File: config.mk
export PLATFORM = asap7
export DESIGN_NAME = fifo_drain_ctrl_flat
export DESIGN_NICKNAME = d
export VERILOG_FILES = /design/src/rtl/tlp_fifo_pkg.sv /design/src/rtl/fifo_drain_ctrl_if.sv /design/src/rtl/fifo_skid_buf.sv /design/src/rtl/fifo_drain_ctrl.sv /design/src/flat_wrapper.sv
export SDC_FILE = /design/constraint.sdc
export NUM_CORES = 1
export LEC_CHECK = 0
export BUFFER_PORTS_ARGS = -buffer_cell BUFx2_ASAP7_75t_R
export CELL_PAD_IN_SITES_DETAIL_PLACEMENT = 1
export CELL_PAD_IN_SITES_GLOBAL_PLACEMENT = 2
export CORE_UTILIZATION = 33
export CORNER = TC
export CTS_CLUSTER_DIAMETER = 20
export CTS_CLUSTER_SIZE = 8
export DETAILED_ROUTE_END_ITERATION = 7
export PLACE_DENSITY = 0.83
export SETUP_SLACK_MARGIN = 2.0
export SLEW_MARGIN = 20
export SYNTH_ARGS = -nofsm -noshare
export SYNTH_HDL_FRONTEND = slang
export SYNTH_SLANG_ARGS = --single-unit
File: constraint.sdc
# times in ps, capacitances in fF
create_clock -name clk -period 225 [get_ports clk]
set_clock_uncertainty 5 [all_clocks]
set_input_delay 67.5 -clock clk [delete_from_list [all_inputs] [get_ports clk]]
set_output_delay 67.5 -clock clk [all_outputs]
set_load 10 [all_outputs]
File: src/rtl/tlp_fifo_pkg.sv
// -----------------------------------------------------------------------------
// tlp_fifo_pkg
// Shared definitions for the TLP FIFO read side.
//   - drain_state_e : read-controller FSM states (IDLE, RUN, HALT)
//   - FIFO_DEPTH / ALMOST_EMPTY_TH / ALMOST_FULL_TH : geometry of the TLP FIFO
//     whose registered status flags drive the read controller
//   - DEFAULT_DATA_W / DEFAULT_CNT_W / SKID_DEPTH_FIXED : default parameters
// -----------------------------------------------------------------------------
package tlp_fifo_pkg;

   localparam int FIFO_DEPTH       = 8;
   localparam int ALMOST_EMPTY_TH  = 1;  // almost_empty when occupancy <= 1
   localparam int ALMOST_FULL_TH   = 6;  // almost_full when occupancy >= 6
   localparam int DEFAULT_DATA_W   = 4;
   localparam int DEFAULT_CNT_W    = 8;
   localparam int SKID_DEPTH_FIXED = 2;  // only depth the controller supports

   typedef enum logic [1:0] {
      ST_IDLE = 2'd0,
      ST_RUN  = 2'd1,
      ST_HALT = 2'd2
   } drain_state_e;

endpackage

File: src/rtl/fifo_drain_ctrl_if.sv
// -----------------------------------------------------------------------------
// fifo_drain_ctrl_if
// Downstream TLP word stream leaving the FIFO read controller.
//   out_data  : stream data (DATA_W)
//   out_valid : source has a word on out_data
//   out_ready : sink can accept a word
// Handshake: a word transfers on every clock edge where out_valid && out_ready
// are both 1. Once out_valid is raised the source keeps out_valid high and
// out_data unchanged until that transfer happens; out_ready may change freely
// and never depends combinationally on out_valid.
// Modports: master = source (controller), slave = sink (next pipeline stage).
// -----------------------------------------------------------------------------
interface fifo_drain_ctrl_if
   import tlp_fifo_pkg::*;
#(
   parameter int DATA_W = DEFAULT_DATA_W
);
   logic [DATA_W-1:0] out_data;
   logic              out_valid;
   logic              out_ready;

   modport master (output out_data, output out_valid, input out_ready);
   modport slave  (input out_data, input out_valid, output out_ready);
endinterface

File: src/rtl/fifo_skid_buf.sv
// -----------------------------------------------------------------------------
// fifo_skid_buf
// Two-entry first-in first-out buffer that catches words returned by the
// FIFO's registered read port.
//   clk, reset          : clock, synchronous active-low reset (clears contents)
//   in_valid/in_ready   : write side; a word is stored when both are 1
//   in_data             : write data
//   out_valid/out_ready : read side; head is consumed when both are 1
//   out_data            : head entry
//   count               : number of stored words (0..2)
// A write and a read in the same cycle leave count unchanged and keep order.
// -----------------------------------------------------------------------------
module fifo_skid_buf
   import tlp_fifo_pkg::*;
#(
   parameter int DATA_W = DEFAULT_DATA_W
) (
   input  logic              clk,
   input  logic              reset,
   input  logic              in_valid,
   output logic              in_ready,
   input  logic [DATA_W-1:0] in_data,
   output logic              out_valid,
   input  logic              out_ready,
   output logic [DATA_W-1:0] out_data,
   output logic [1:0]        count
);

   logic [DATA_W-1:0] mem [2];
   logic              wr_ptr;
   logic              rd_ptr;
   logic              wr_en;
   logic              rd_en;

   assign in_ready  = (count != 2'd2);
   assign out_valid = (count != 2'd0);
   assign out_data  = mem[rd_ptr];
   assign wr_en     = in_valid && in_ready;
   assign rd_en     = out_valid && out_ready;

   always_ff @(posedge clk) begin
      if (!reset) begin
         for (int i = 0; i < 2; i++) mem[i] <= '0;
         wr_ptr <= 1'b0;
         rd_ptr <= 1'b0;
         count  <= 2'd0;
      end else begin
         if (wr_en) begin
            mem[wr_ptr] <= in_data;
            wr_ptr      <= ~wr_ptr;
         end
         if (rd_en) rd_ptr <= ~rd_ptr;
         count <= count + {1'b0, wr_en} - {1'b0, rd_en};
      end
   end

endmodule

File: src/rtl/fifo_drain_ctrl.sv
// -----------------------------------------------------------------------------
// fifo_drain_ctrl
// Read-side controller for the 8-entry TLP FIFO. Issues pop strobes from the
// FIFO's registered status flags, absorbs the 1-cycle read latency in a
// 2-entry skid buffer and presents words on a valid/ready stream.
// Ports:
//   clk, reset           : clock, synchronous active-low reset
//   fifo_q               : FIFO read data, valid the cycle after fifo_pop
//   fifo_empty           : FIFO empty flag (registered)
//   fifo_almost_empty    : FIFO occupancy <= 1 (registered)
//   fifo_almost_full     : FIFO occupancy >= 6 (registered)
//   fifo_error           : FIFO pointer error; halts the controller
//   fifo_pop             : pop strobe to the FIFO (combinational)
//   strm                 : downstream stream (fifo_drain_ctrl_if.master)
//   pause                : registered copy of fifo_almost_full, 1 in HALT
//   halted               : sticky error indication, cleared only by reset
//   state_dbg            : current FSM state
// Optional build macro FIFO_DRAIN_STATS_EN adds saturating counters:
//   stat_pops [CNT_W]    : cycles with fifo_pop
//   stat_stalls [CNT_W]  : cycles with out_valid && !out_ready
// -----------------------------------------------------------------------------
module fifo_drain_ctrl
   import tlp_fifo_pkg::*;
#(
   parameter int DATA_W     = DEFAULT_DATA_W,
   parameter int SKID_DEPTH = SKID_DEPTH_FIXED
`ifdef FIFO_DRAIN_STATS_EN
   ,
   parameter int CNT_W      = DEFAULT_CNT_W
`endif
) (
   input  logic               clk,
   input  logic               reset,
   input  logic [DATA_W-1:0]  fifo_q,
   input  logic               fifo_empty,
   input  logic               fifo_almost_empty,
   input  logic               fifo_almost_full,
   input  logic               fifo_error,
   output logic               fifo_pop,
   fifo_drain_ctrl_if.master  strm,
   output logic               pause,
   output logic               halted,
   output drain_state_e       state_dbg
`ifdef FIFO_DRAIN_STATS_EN
   ,
   output logic [CNT_W-1:0]   stat_pops,
   output logic [CNT_W-1:0]   stat_stalls
`endif
);

   drain_state_e      state;
   drain_state_e      state_nxt;
   logic              pop_q;
   logic [1:0]        buf_count;
   logic              head_valid;
   logic [DATA_W-1:0] head_data;
   logic              drain;
   logic [2:0]        occ_nxt;
   logic              skid_in_ready_unused;

   assign drain   = head_valid && strm.out_ready;
   // Buffer occupancy once the in-flight word (pop_q) lands and this cycle's
   // drain completes; a new pop is only safe while this stays below depth.
   assign occ_nxt = {1'b0, buf_count} + {2'b00, pop_q} - {2'b00, drain};

   always_comb begin
      state_nxt = state;
      fifo_pop  = 1'b0;
      case (state)
         ST_IDLE: begin
            if (fifo_error)       state_nxt = ST_HALT;
            else if (!fifo_empty) state_nxt = ST_RUN;
         end
         ST_RUN: begin
            if (fifo_error)
               state_nxt = ST_HALT;
            else if (fifo_empty && !pop_q && (buf_count == 2'd0))
               state_nxt = ST_IDLE;
         end
         ST_HALT: state_nxt = ST_HALT;
         default: state_nxt = ST_HALT;
      endcase
      // Flags lag one pop: with almost_empty set and a pop already in flight
      // the FIFO may now be empty, so back-to-back pops are blocked. Reset
      // also masks the strobe so no word is taken while the buffer clears.
      fifo_pop = reset
              && (state != ST_HALT)
              && !fifo_empty
              && !(fifo_almost_empty && pop_q)
              && (occ_nxt < 3'(SKID_DEPTH));
   end

   always_ff @(posedge clk) begin
      if (!reset) begin
         state <= ST_IDLE;
         pop_q <= 1'b0;
         pause <= 1'b0;
      end else begin
         state <= state_nxt;
         pop_q <= fifo_pop;
         pause <= fifo_almost_full || (state_nxt == ST_HALT);
      end
   end

   assign halted    = (state == ST_HALT);
   assign state_dbg = state;

   fifo_skid_buf #(
      .DATA_W (DATA_W)
   ) u_skid (
      .clk       (clk),
      .reset     (reset),
      .in_valid  (pop_q),
      .in_ready  (skid_in_ready_unused),
      .in_data   (fifo_q),
      .out_valid (head_valid),
      .out_ready (strm.out_ready),
      .out_data  (head_data),
      .count     (buf_count)
   );

   assign strm.out_valid = head_valid;
   assign strm.out_data  = head_data;

`ifdef FIFO_DRAIN_STATS_EN
   always_ff @(posedge clk) begin
      if (!reset) begin
         stat_pops   <= '0;
         stat_stalls <= '0;
      end else begin
         if (fifo_pop && (stat_pops != '1))
            stat_pops <= stat_pops + 1'b1;
         if (head_valid && !strm.out_ready && (stat_stalls != '1))
            stat_stalls <= stat_stalls + 1'b1;
      end
   end
`endif

endmodule
File: src/flat_wrapper.sv
// flat-port wrapper written by rule: the top's interface ports become plain ports
module fifo_drain_ctrl_flat import tlp_fifo_pkg::*;
#(
   parameter int DATA_W     = DEFAULT_DATA_W,
   parameter int SKID_DEPTH = SKID_DEPTH_FIXED

)
  (clk, reset, fifo_q, fifo_empty, fifo_almost_empty, fifo_almost_full, fifo_error, fifo_pop, pause, halted, state_dbg, strm_out_data, strm_out_valid, strm_out_ready);
  fifo_drain_ctrl_if #(.DATA_W(DATA_W)) strm_i ();
  input  logic clk;
  input  logic reset;
  input  logic [DATA_W-1:0] fifo_q;
  input  logic fifo_empty;
  input  logic fifo_almost_empty;
  input  logic fifo_almost_full;
  input  logic fifo_error;
  output logic fifo_pop;
  output logic pause;
  output logic halted;
  output drain_state_e state_dbg;
  output wire logic [$bits(strm_i.out_data)-1:0] strm_out_data;
  output wire logic [$bits(strm_i.out_valid)-1:0] strm_out_valid;
  input wire logic [$bits(strm_i.out_ready)-1:0] strm_out_ready;
  assign strm_out_data = strm_i.out_data;
  assign strm_out_valid = strm_i.out_valid;
  assign strm_i.out_ready = strm_out_ready;
  fifo_drain_ctrl #(.DATA_W(DATA_W), .SKID_DEPTH(SKID_DEPTH)) u_core (.clk(clk), .reset(reset), .fifo_q(fifo_q), .fifo_empty(fifo_empty), .fifo_almost_empty(fifo_almost_empty), .fifo_almost_full(fifo_almost_full), .fifo_error(fifo_error), .fifo_pop(fifo_pop), .strm(strm_i), .pause(pause), .halted(halted), .state_dbg(state_dbg));
endmodule
# == Word-level counts from Yosys, hierarchy flattened ==
# Memory sizes are Yosys's and may differ from the RTL's. A register that Yosys moved wholly into a read port is not among the register bits.
# Index checks and enable logic that the tools add are counted.
# op_classes
eq_ne,5
order_cmp,1
n_bitwise,2
n_reduce_logical,17
addsub,4
muxes,14
# op_table
cell,count
1-bit logical AND,9
1-bit two-way mux,8
2-bit two-way mux,4
"2-bit equality test, second input constant",2
2-bit zero test,2
4-bit two-way mux,1
"2-bit inequality test, second input constant",2
2-bit one-hot mux with 2 select lines,1
4-bit OR reduction,1
2-bit by 1-bit adder with 3-bit output,1
1-bit zero test,3
"3-bit by 2-bit less-than comparator with 1-bit output, second input constant",1
3-bit by 1-bit subtractor with 3-bit output,1
2-bit by 1-bit adder with 2-bit output,1
"2-bit by 1-bit equality test with 1-bit output, second input constant",1
1-bit inverter,2
2-bit nonzero test,1
2-bit by 1-bit subtractor with 2-bit output,1
1-bit logical OR,1
# word_totals
ram_bits,8
out_inout_bits,10
ff_bits,8
n_memories,1
in_bits,11
# mem_list
name,depth,word_bits,read_ports,rd_clocked_by_memory_dff,wr,line_no,rtl
u_core.u_skid.mem,2,4,1,1,2,fifo_skid_buf.sv:29,logic [DATA_W-1:0] mem [2];

# == Logic depth before layout (Yosys ltp) ==
# Gate-level depths: netlist of the first run.
# depth
word_depth,8
mapped_depth,4
mapped_depth_nobuf,4

# == By module ==
# A second synthesis of the first run with hierarchy kept.
# unflattened
hier_cells,97
hier_area_um2,12.495
# by_module_without_submodules
module,seq_area_each_um2,n_inst,cells_each,area_per_inst_um2
fifo_skid_buf,3.791,1,72,9.448
fifo_drain_ctrl,1.166,1,25,3.047

# == Worst setup path before layout of the first run ==
# OpenSTA, ideal clock, no wires.
# synth_path
path_kind,reg-to-output
from,"register u_core.state[1], in the netlist u_core.state_dbg[1]"
to,output fifo_pop
n_path_buf,0
arrival_ps,235.7
slack_ps,-83.2
path_stages_with_launch,4
cell_sequence,DFFHQNx1 > INVx1 > AND2x2 > AOI211x1
# synth_via
elab_chain_len,5
# synth_rtl
item,line_no,rtl
from (decl),fifo_drain_ctrl.sv:51,drain_state_e state;
from (signal assigned),fifo_drain_ctrl.sv:99,state <= state_nxt;
2-bit inequality test,fifo_drain_ctrl.sv:87,&& (state != ST_HALT)
1-bit logical AND,fifo_drain_ctrl.sv:87,
1-bit logical AND,fifo_drain_ctrl.sv:88,&& !fifo_empty
1-bit logical AND,fifo_drain_ctrl.sv:89,&& !(fifo_almost_empty && pop_q)
1-bit logical AND,fifo_drain_ctrl.sv:90,&& (occ_nxt < 3'(SKID_DEPTH));
to (decl),flat_wrapper.sv:17,output logic fifo_pop;
# No other way between the ends.

# == Worst setup path after layout of the first run ==
# layout_path
from,register u_core.u_skid.count[0]
to,output fifo_pop
# layout_via
elab_chain_len,5
elab_cells_between_ends,6
cone_classes,add/sub (2); order compare (1); reduce/logical (3)
# layout_rtl
item,line_no,rtl
from (decl),fifo_skid_buf.sv:26,output logic [1:0] count
from (signal assigned),fifo_skid_buf.sv:53,"count <= count + {1'b0, wr_en} - {1'b0, rd_en};"
"parallel branches: the longest is 2 deep, another holds 2-bit by 1-bit adder with 3-bit output",--,
3-bit by 1-bit subtractor with 3-bit output (*),fifo_drain_ctrl.sv:64,"assign occ_nxt = {1'b0, buf_count} + {2'b00, pop_q} - {2'b00, drain};"
3-bit by 2-bit less-than comparator with 1-bit output (*),fifo_drain_ctrl.sv:90,
1-bit logical AND (*),fifo_drain_ctrl.sv:90,
# Mark *: on every way between the ends.

==> results_dict.tcl, run 1 <==
set metrics [dict create \
    status "finished, violations left" \
    violations "setup timing" \
    cp_slowest_cell "DFFHQNx1" \
    synth_cells 93 \
    core_sq_um 35.6 \
    synth.distinct_cells 21 \
    cap_violations 0 \
    ys_warn_count 1 \
    synth_largest_area_cell "DFFHQNx1" \
    fmax_mhz 3460 \
    finalNetCount 142 \
    cp.required_ps 153 \
    final_layout_size_suffix_gt1_share_pct 57.7 \
    clk_latency_ps 45 \
    io_pins 21 \
    layout_commonest_cell "DFFHQNx1" \
    start_util_pct 33.7 \
    postRouteAntennaNets 0 \
    crit_chain "NOR2x2 -> OR3x1 -> AOI211x1 -> BUFx6f" \
    peakVddDrop_uv 3190 \
    setup_viol 9 \
    drv_slew 0 \
    wirelength_um 252 \
    reg2regPathDepth 5 \
    finalCritPeriodShare_pct 128 \
    avgViaCountPerCell 5.27 \
    crit_fanout 3 \
    p_leak_nw 18.4 \
    grt_remaining_overflow 0 \
    grt_pass1_wl_um 406 \
    reg2reg_from "u_core.u_skid.count[0]" \
    drt_iter0_markers 4 \
    ys_ff_latch 17 \
    synth_nets 104 \
    fin_tns_setup_ps -277 \
    fp.dieH_um 8.03 \
    wl_per_cell_um 1.45 \
    p_per_area_nw_per_um2 11900 \
    design_area_sq_um 17.8 \
    root_buffer "BUFx2" \
    die_x_um 8.03 \
    syn_avg_cell_area_sq_um 0.129 \
    cts_max_path_buffers 2 \
    htreeDepth 1 \
    clk_pin_slew_ps 31 \
    post_dp_cell_area_sq_um 15.6 \
    cts_made_buffers 3 \
    dp_hpwl_um 178 \
    hold_depth 2 \
    multiInputGateArea_sq_um 6.55 \
    ff_latch_area_sq_um 4.96 \
    nFillCells 252 \
    cp-end-kind "primary output" \
    hold_class "input pin to flip-flop" \
    hold_path.startpoint "fifo_q[3]" \
    mostFrequentLayoutCells "17 x DFFHQNx1, 15 x BUFx3, 14 x BUFx2" \
    syn_area_sq_um 12.0 \
    grt_start_max_net_pins 17 \
    slew_headroom_pct 85.0 \
    drt-pass1-iter-count 2 \
    vias 917 \
    seq_area_frac_synth_pct 41.3 \
    grtUsageTotal_pct 4.93 \
    rrSetupSlack_ps 4 \
    report.final.hold_viol_count 0 \
    port_buffers 20 \
    synth_top_area_share_pct 41.3 \
    slowest_delay_ps 72 \
    path_class "flip-flop to primary output" \
    start_kind "flip-flop" \
    cts_tree "built" \
    die-area_sq_um 64.5 \
    globalplace.congestion 0.469 \
    r2r_end "u_core.u_skid.mem[0][2]" \
    syn_to_final_growth_pct 48.1 \
    synthTopCellsByArea "DFFHQNx1 41%, NAND2x1 8.7%, OA211x2 8.7%" \
    grt_setup_unrepaired "true" \
    diodes 0 \
    drc_errors 0 \
    hold_slack_ps 36.0 \
    clkSinkCount 17 \
    min_period_ps 289 \
    setup_ws_ps -63.7 \
    cp.arrival_ps 216 \
    rows 22 \
    max_slew.worst_pin.slew_ps 48.1 \
    min_to "u_core.u_skid.mem[1][3]" \
    grt_pass1_vias 956 \
]
==> flip-flops by register name, indices dropped and copies added (netlist names), named ones only <==
signal	cells
u_core.u_skid.mem	8
u_core.state_dbg	2
u_core.u_skid.count	2
u_core.pause	1
u_core.pop_q	1
u_core.u_skid.rd_ptr	1
u_core.u_skid.wr_ptr	1
==> through the flow <==
stage	total power [mW]	std cells	utilization [%]	setup WS, ps
3_3_place_gp	0.154	165	43.7	-38.4
3_5_place_dp	0.155	165	43.7	-40.0
2_1_floorplan	0.142	93	-	-43.0
5_1_grt	0.216	174	50.0	-70.9
4_1_cts	0.208	171	48.2	-64.1
6_report	0.211	174	50.0	-63.7
==> per-layer routing <==
metal | wire (um) | global-route usage, %
M5 | 15 | 3.50
M4 | 10 | 1.01
M7 | 0 | 0
M6 | 0 | 0
M3 | 123 | 9.48
M2 | 101 | 10.3
==> cell usage after synthesis <==
master,instances
OAI21x1,1
AO211x2,1
DFFHQNx1,17
AND2x2,2
AO21x2,1
BUFx3,1
OR3x1,3
BUFx6f,2
OA211x2,9
AO21x1,6
INVx1,13
AND4x1,2
INVx3,1
OR2x2,1
BUFx2,2
NAND2x1,12
OA21x2,9
AOI211x1,2
NOR2x1,1
AOI21x1,4
AND3x1,3
==> timing repair <==
action,4_1_cts,5_1_grt
cloned,0,1
setup endpoints to repair,9,18
pin swaps,3,4
hold buffers,0,0
resized for setup,35,7
setup buffers,3,4
==> worst max-delay path by stage <==
stage                           startpoint  endpoint  cells past startpoint
floorplan                   strm_out_ready  fifo_pop                      4
global placement            strm_out_ready  fifo_pop                      5
detailed placement          strm_out_ready  fifo_pop                      5
CTS                 u_core.u_skid.count[0]  fifo_pop                      4
global route        u_core.u_skid.count[0]  fifo_pop                      4
finish              u_core.u_skid.count[0]  fifo_pop                      4
==> cells by family (layout without fill, tap and decap cells) <==
| family | after synthesis | after routing | share of synthesized area (%) |
|---|---|---|---|
| AO/OA/AOI/OAI | 33 | 34 | 31.3 |
| AND/OR/NAND/NOR | 24 | 24 | 17.7 |
| buffers and inverters | 19 | 55 | 9.71 |
| flip-flops | 17 | 17 | 41.3 |
==> where the power goes <==
group | internal [mW] | switching, mW
Sequential | 0.0942 | 0.00377
Combinational | 0.0312 | 0.0349
Clock | 0.0182 | 0.0286
Total | 0.144 | 0.0673
==> critical path, delay by kind of cell (launching register included) <==
family          cells  cell delay, ps
compound gates      1              20
buf+inv             1              26
flops               1              72
simple gates        2              51
==> area by class of cell <==
class                           count  area share [%]
Clock buffer                        4            1.64
Inverter                           14            3.85
Sequential cell                    17            27.9
Timing Repair Buffer               37            22.6
Tap cell                           44            7.21
Multi-Input combinational cell     58            36.8
(Power assumes the default switching activity.)
==> run 2: changes to the inputs <==
--- a/config.mk
+++ b/config.mk
@@ -13,7 +13,7 @@
 export CTS_CLUSTER_DIAMETER = 20
 export CTS_CLUSTER_SIZE = 8
 export DETAILED_ROUTE_END_ITERATION = 7
-export PLACE_DENSITY = 0.83
+export PLACE_DENSITY_LB_ADDON = 0.2
 export SETUP_SLACK_MARGIN = 2.0
 export SLEW_MARGIN = 20
 export SYNTH_ARGS = -nofsm -noshare
==> run 2 against run 1 <==
Net effect: the flow still finishes with violations (setup timing); via count increased by 1.4%; sequential power about the same; sequential cell count unchanged.
==> results_dict.tcl, run 2 (synthesis results as in run 1) <==
set metrics [dict create \
    finalNetCount 141 \
    avgViaCountPerCell 5.38 \
    final_cells 173 \
    hold_class "input pin to flip-flop" \
    rows 22 \
    die-area_sq_um 64.5 \
    port_buffers 20 \
    grt_setup_unrepaired "true" \
    clk_latency_ps 45 \
    root_buffer "BUFx2" \
    violations "setup timing" \
    mostFrequentLayoutCells "17 x DFFHQNx1, 14 x BUFx2, 13 x BUFx3" \
    pre_cts_ws_ps -40.2 \
    cp-end-kind "primary output" \
    finalCritPeriodShare_pct 127 \
    dp_cells 164 \
    status "finished, violations left" \
    reg2reg_from "u_core.u_skid.count[0]" \
    wl_per_cell_um 1.45 \
    largest_reg_flops 8 \
    critPathLaunch "u_core.u_skid.count[1]" \
    fp.dieH_um 8.03 \
    min_period_ps 287 \
    start_kind "flip-flop" \
    drt_iter0_markers 42 \
    cts_max_path_buffers 2 \
    hold_slack_ps 35.8 \
    layout_commonest_cell "DFFHQNx1" \
    cts_tree "built" \
    drv_slew 0 \
    globalplace.congestion 0.472 \
    report.final.hold_viol_count 0 \
    setup_viol 9 \
    grt_start_max_net_pins 17 \
    start_util_pct 33.7 \
    final_layout_size_suffix_gt1_share_pct 57.4 \
    cp.arrival_ps 214 \
    regMostFlops "u_core.u_skid.mem" \
    clkSinkCount 17 \
    io_pins 21 \
    grt_remaining_overflow 0 \
    wirelength_um 251 \
    postRouteAntennaNets 0 \
    drt-pass1-iter-count 2 \
    vias 930 \
    die_x_um 8.03 \
    max_slew.worst_pin.slew_ps 45.6 \
    p_per_area_nw_per_um2 11900 \
    grt_pass1_wl_um 401 \
    p_leak_nw 18.4 \
    cp.required_ps 153 \
    cap_violations 0 \
    dp_hpwl_um 172 \
    path_class "flip-flop to primary output" \
    core_sq_um 35.6 \
    clk_pin_slew_ps 31 \
    syn_to_final_growth_pct 47.6 \
    fmax_mhz 3490 \
    cts_made_buffers 3 \
    slew_headroom_pct 85.8 \
    hold_path.startpoint "fifo_q[0]" \
    htreeDepth 1 \
    grtUsageTotal_pct 4.81 \
    grt_pass1_vias 939 \
    peakVddDrop_uv 3090 \
    drc_errors 0 \
    crit_fanout 3 \
    diodes 0 \
    ctsHoldBuffers 0 \
    setup_ws_ps -61.6 \
]
-- run 2: changes by cell type in the layout (fill, tap and decap cells not counted), sizes merged --
| cell | before | now |
|---|---|---|
| BUF | 41 | 40 |
-- run 2: metal layers --
metal	vias up	wire length, um	track usage [%]
M5	0	11	2.78
M3	35	128	10.1
M7	-	0	0
M4	14	12	1.38
M6	0	0	0
M1	389	-	-
M2	492	99	9.30
-- run 2: final timing paths --
| kind | endpoint | slack (ps) | cells past startpoint |
|---|---|---|---|
| setup reg to reg | u_core.state_dbg[0] | 8 | 6 |
| setup / recovery | fifo_pop | -62 | 4 |
| hold / removal | u_core.u_skid.mem[1][0] | 36 | 2 |
| hold reg to reg | u_core.state_dbg[0] | 57 | 1 |
-- run 2: power by group --
part           leakage [nW]  switching [mW]  total (mW)  internal (mW)
Combinational          14.3          0.0349      0.0659         0.0310
Sequential             3.78         0.00375      0.0980         0.0942
Clock                 0.273          0.0281      0.0463         0.0182
-- run 2: layout make-up --
type	instances	area [sq um]
Multi-Input combinational cell	58	6.55
Inverter	14	0.685
Timing Repair Buffer	36	3.97
Fill cell	253	17.9
Tap cell	44	1.28
Clock buffer	4	0.292
Sequential cell	17	4.96
-- run 2: repair_timing --
item                                    CTS  global route
pin swaps                                 2             4
cloned                                    0             1
resized for setup                        33             8
setup buffers                             3             2
endpoints found under the setup margin    9            18
-- run 2: critical path, cell delays in order (launching register included) --
cell      delay, ps
DFFHQNx1         70
AO21x1           31
NAND2x1          16
AOI211x1         23
BUFx6f           29
-- run 2: stage by stage --
step | total power [mW] | utilization (%) | setup TNS [ps] | cell area (sq um)
finish | 0.210 | 49.8 | -274 | 17.7
detailed placement | 0.154 | 43.5 | -40.9 | 15.5
CTS | 0.208 | 47.7 | -273 | 17.0
global route | 0.217 | 49.8 | -345 | 17.7
global placement | 0.154 | 43.5 | -40.5 | 15.5
floorplan | 0.142 | - | -43.0 | 12.3
==> run 3: changes to the inputs <==
--- a/config.mk
+++ b/config.mk
@@ -13,9 +13,10 @@
 export CTS_CLUSTER_DIAMETER = 20
 export CTS_CLUSTER_SIZE = 8
 export DETAILED_ROUTE_END_ITERATION = 7
-export PLACE_DENSITY_LB_ADDON = 0.2
+export PLACE_DENSITY = 0.78
 export SETUP_SLACK_MARGIN = 2.0
 export SLEW_MARGIN = 20
 export SYNTH_ARGS = -nofsm -noshare
 export SYNTH_HDL_FRONTEND = slang
 export SYNTH_SLANG_ARGS = --single-unit
+export TNS_END_PERCENT = 10
==> run 3 against run 2 <==
Net effect: the flow still finishes with violations (setup timing); combinational power decreased by 7.1%; final cell count decreased by 1.7%; clock power about the same; count of clock-buffer cells in the layout unchanged; die area unchanged; register-to-register slack improved by 7 ps; first-iteration DRC count decreased by 79%; highest routed layer unchanged.
==> results_dict.tcl, run 3 (synthesis results as in run 1) <==
set metrics [dict create \
    hold_path.startpoint "fifo_q[1]" \
    crit_family "flip-flops" \
    postRouteAntennaNets 0 \
    drt_iter0_markers 9 \
    reg2regPathDepth 4 \
    grt_start_max_net_pins 17 \
    regMostFlops "u_core.u_skid.mem" \
    violations "setup timing" \
    die-area_sq_um 64.5 \
    peakVddDrop_uv 3040 \
    cp.required_ps 153 \
    reg2reg_from "u_core.u_skid.count[0]" \
    post_dp_cell_area_sq_um 15.7 \
    die_x_um 8.03 \
    p_leak_nw 16.8 \
    drt-pass1-iter-count 2 \
    rows 22 \
    fmax_mhz 3480 \
    vias 899 \
    cts_made_buffers 3 \
    clkSinkCount 17 \
    dp_cells 166 \
    p_per_area_nw_per_um2 12200 \
    grtUsageTotal_pct 4.92 \
    final_layout_size_suffix_gt1_share_pct 52.4 \
    layout_commonest_cell "DFFHQNx1" \
    max_slew.worst_pin.slew_ps 45.0 \
    status "finished, violations left" \
    final_cells 170 \
    hold_depth 2 \
    diodes 0 \
    finalCritPeriodShare_pct 128 \
    crit_chain "AO21x1 -> NAND2x1 -> AOI211x1 -> BUFx6f" \
    avgViaCountPerCell 5.29 \
    cap_violations 0 \
    grt_remaining_overflow 0 \
    cts_tree "built" \
    largest_reg_flops 8 \
    utilization_pct 47.2 \
    ctsHoldBuffers 0 \
    root_buffer "BUFx2" \
    cp-end-kind "primary output" \
    start_kind "flip-flop" \
    start_util_pct 33.7 \
    globalplace.congestion 0.471 \
    io_pins 21 \
    mostFrequentLayoutCells "17 x DFFHQNx1, 14 x BUFx2, 14 x BUFx3" \
    grt_setup_unrepaired "true" \
    pre_cts_ws_ps -41.5 \
    design_area_sq_um 16.8 \
    port_buffers 20 \
    clk_pin_slew_ps 30 \
    dp_hpwl_um 177 \
    wirelength_um 231 \
    wl_per_cell_um 1.36 \
    setup_ws_ps -62.4 \
    clk_latency_ps 45 \
    syn_to_final_growth_pct 39.9 \
    r2r_end "u_core.u_skid.mem[1][2]" \
    cp.arrival_ps 215 \
    min_to "u_core.u_skid.mem[1][1]" \
    finalNetCount 138 \
    critical_path_buf_inv_count 1 \
    cp_slowest_cell "DFFHQNx1" \
    htreeDepth 1 \
    rrSetupSlack_ps 14 \
    grt_pass1_wl_um 413 \
    fp.dieH_um 8.03 \
    core_sq_um 35.6 \
    hold_slack_ps 36.0 \
    report.final.hold_viol_count 0 \
    path_depth 4 \
    drv_slew 0 \
    min_period_ps 287 \
    drc_errors 0 \
    hold_class "input pin to flip-flop" \
    slew_headroom_pct 85.9 \
    crit_fanout 3 \
    setup_viol 9 \
    cts_max_path_buffers 2 \
    grt_pass1_vias 966 \
    slowest_delay_ps 70 \
    path_class "flip-flop to primary output" \
]
-- run 3: worst register-to-register path: stages (launching register included) --
cell	delay, ps
DFFHQNx1	70
BUFx3	36
NAND2x1	20
AND4x1	44
AO21x1	24
-- run 3: worst max-delay path by stage --
| stage | startpoint | slack (ps) | to |
|---|---|---|---|
| 2_1_floorplan | strm_out_ready | -43 | fifo_pop |
| 3_3_place_gp | strm_out_ready | -40 | fifo_pop |
| 3_5_place_dp | strm_out_ready | -42 | fifo_pop |
| 4_1_cts | u_core.u_skid.count[1] | -65 | fifo_pop |
| 5_1_grt | u_core.u_skid.count[1] | -73 | fifo_pop |
| 6_report | u_core.u_skid.count[0] | -62 | fifo_pop |
-- run 3: area by class of cell --
type	instances	area, sq um
tap	44	1.28
fill	240	18.8
sequential	17	4.96
multi-input combinational	57	6.07
clock buffer	4	0.292
timing repair buffer	34	3.53
inverter	14	0.685
-- run 3: through the flow --
step / power, mW / TNS, ps
after detailed placement: 0.155 / -42.2
after global placement: 0.155 / -40.9
after CTS: 0.207 / -298
after global routing: 0.212 / -354
final: 0.205 / -283
after floorplan: 0.142 / -43.0
-- run 3: layer usage --
metal,track usage [%],vias up,wire length [um]
M1,-,380,-
M2,9.91,473,93
M3,10.2,33,112
M6,0,0,0
M5,2.58,0,11
M4,1.38,13,13
M7,0,-,0
-- run 3: where the power goes --
group          leakage [nW]  internal [mW]  switching, mW  total, mW
combinational          12.8         0.0279         0.0332     0.0612
clock                 0.273         0.0182         0.0282     0.0464
sequential             3.78         0.0942        0.00337     0.0976
total                  16.8          0.140         0.0649      0.205
-- run 3: repair_timing --
action                                 in CTS  in global routing
setup buffers                               0                  0
gates cloned                                0                  0
setup endpoints to repair                   9                 10
gates resized for setup                    29                  1
endpoints found under the hold margin       0                  0
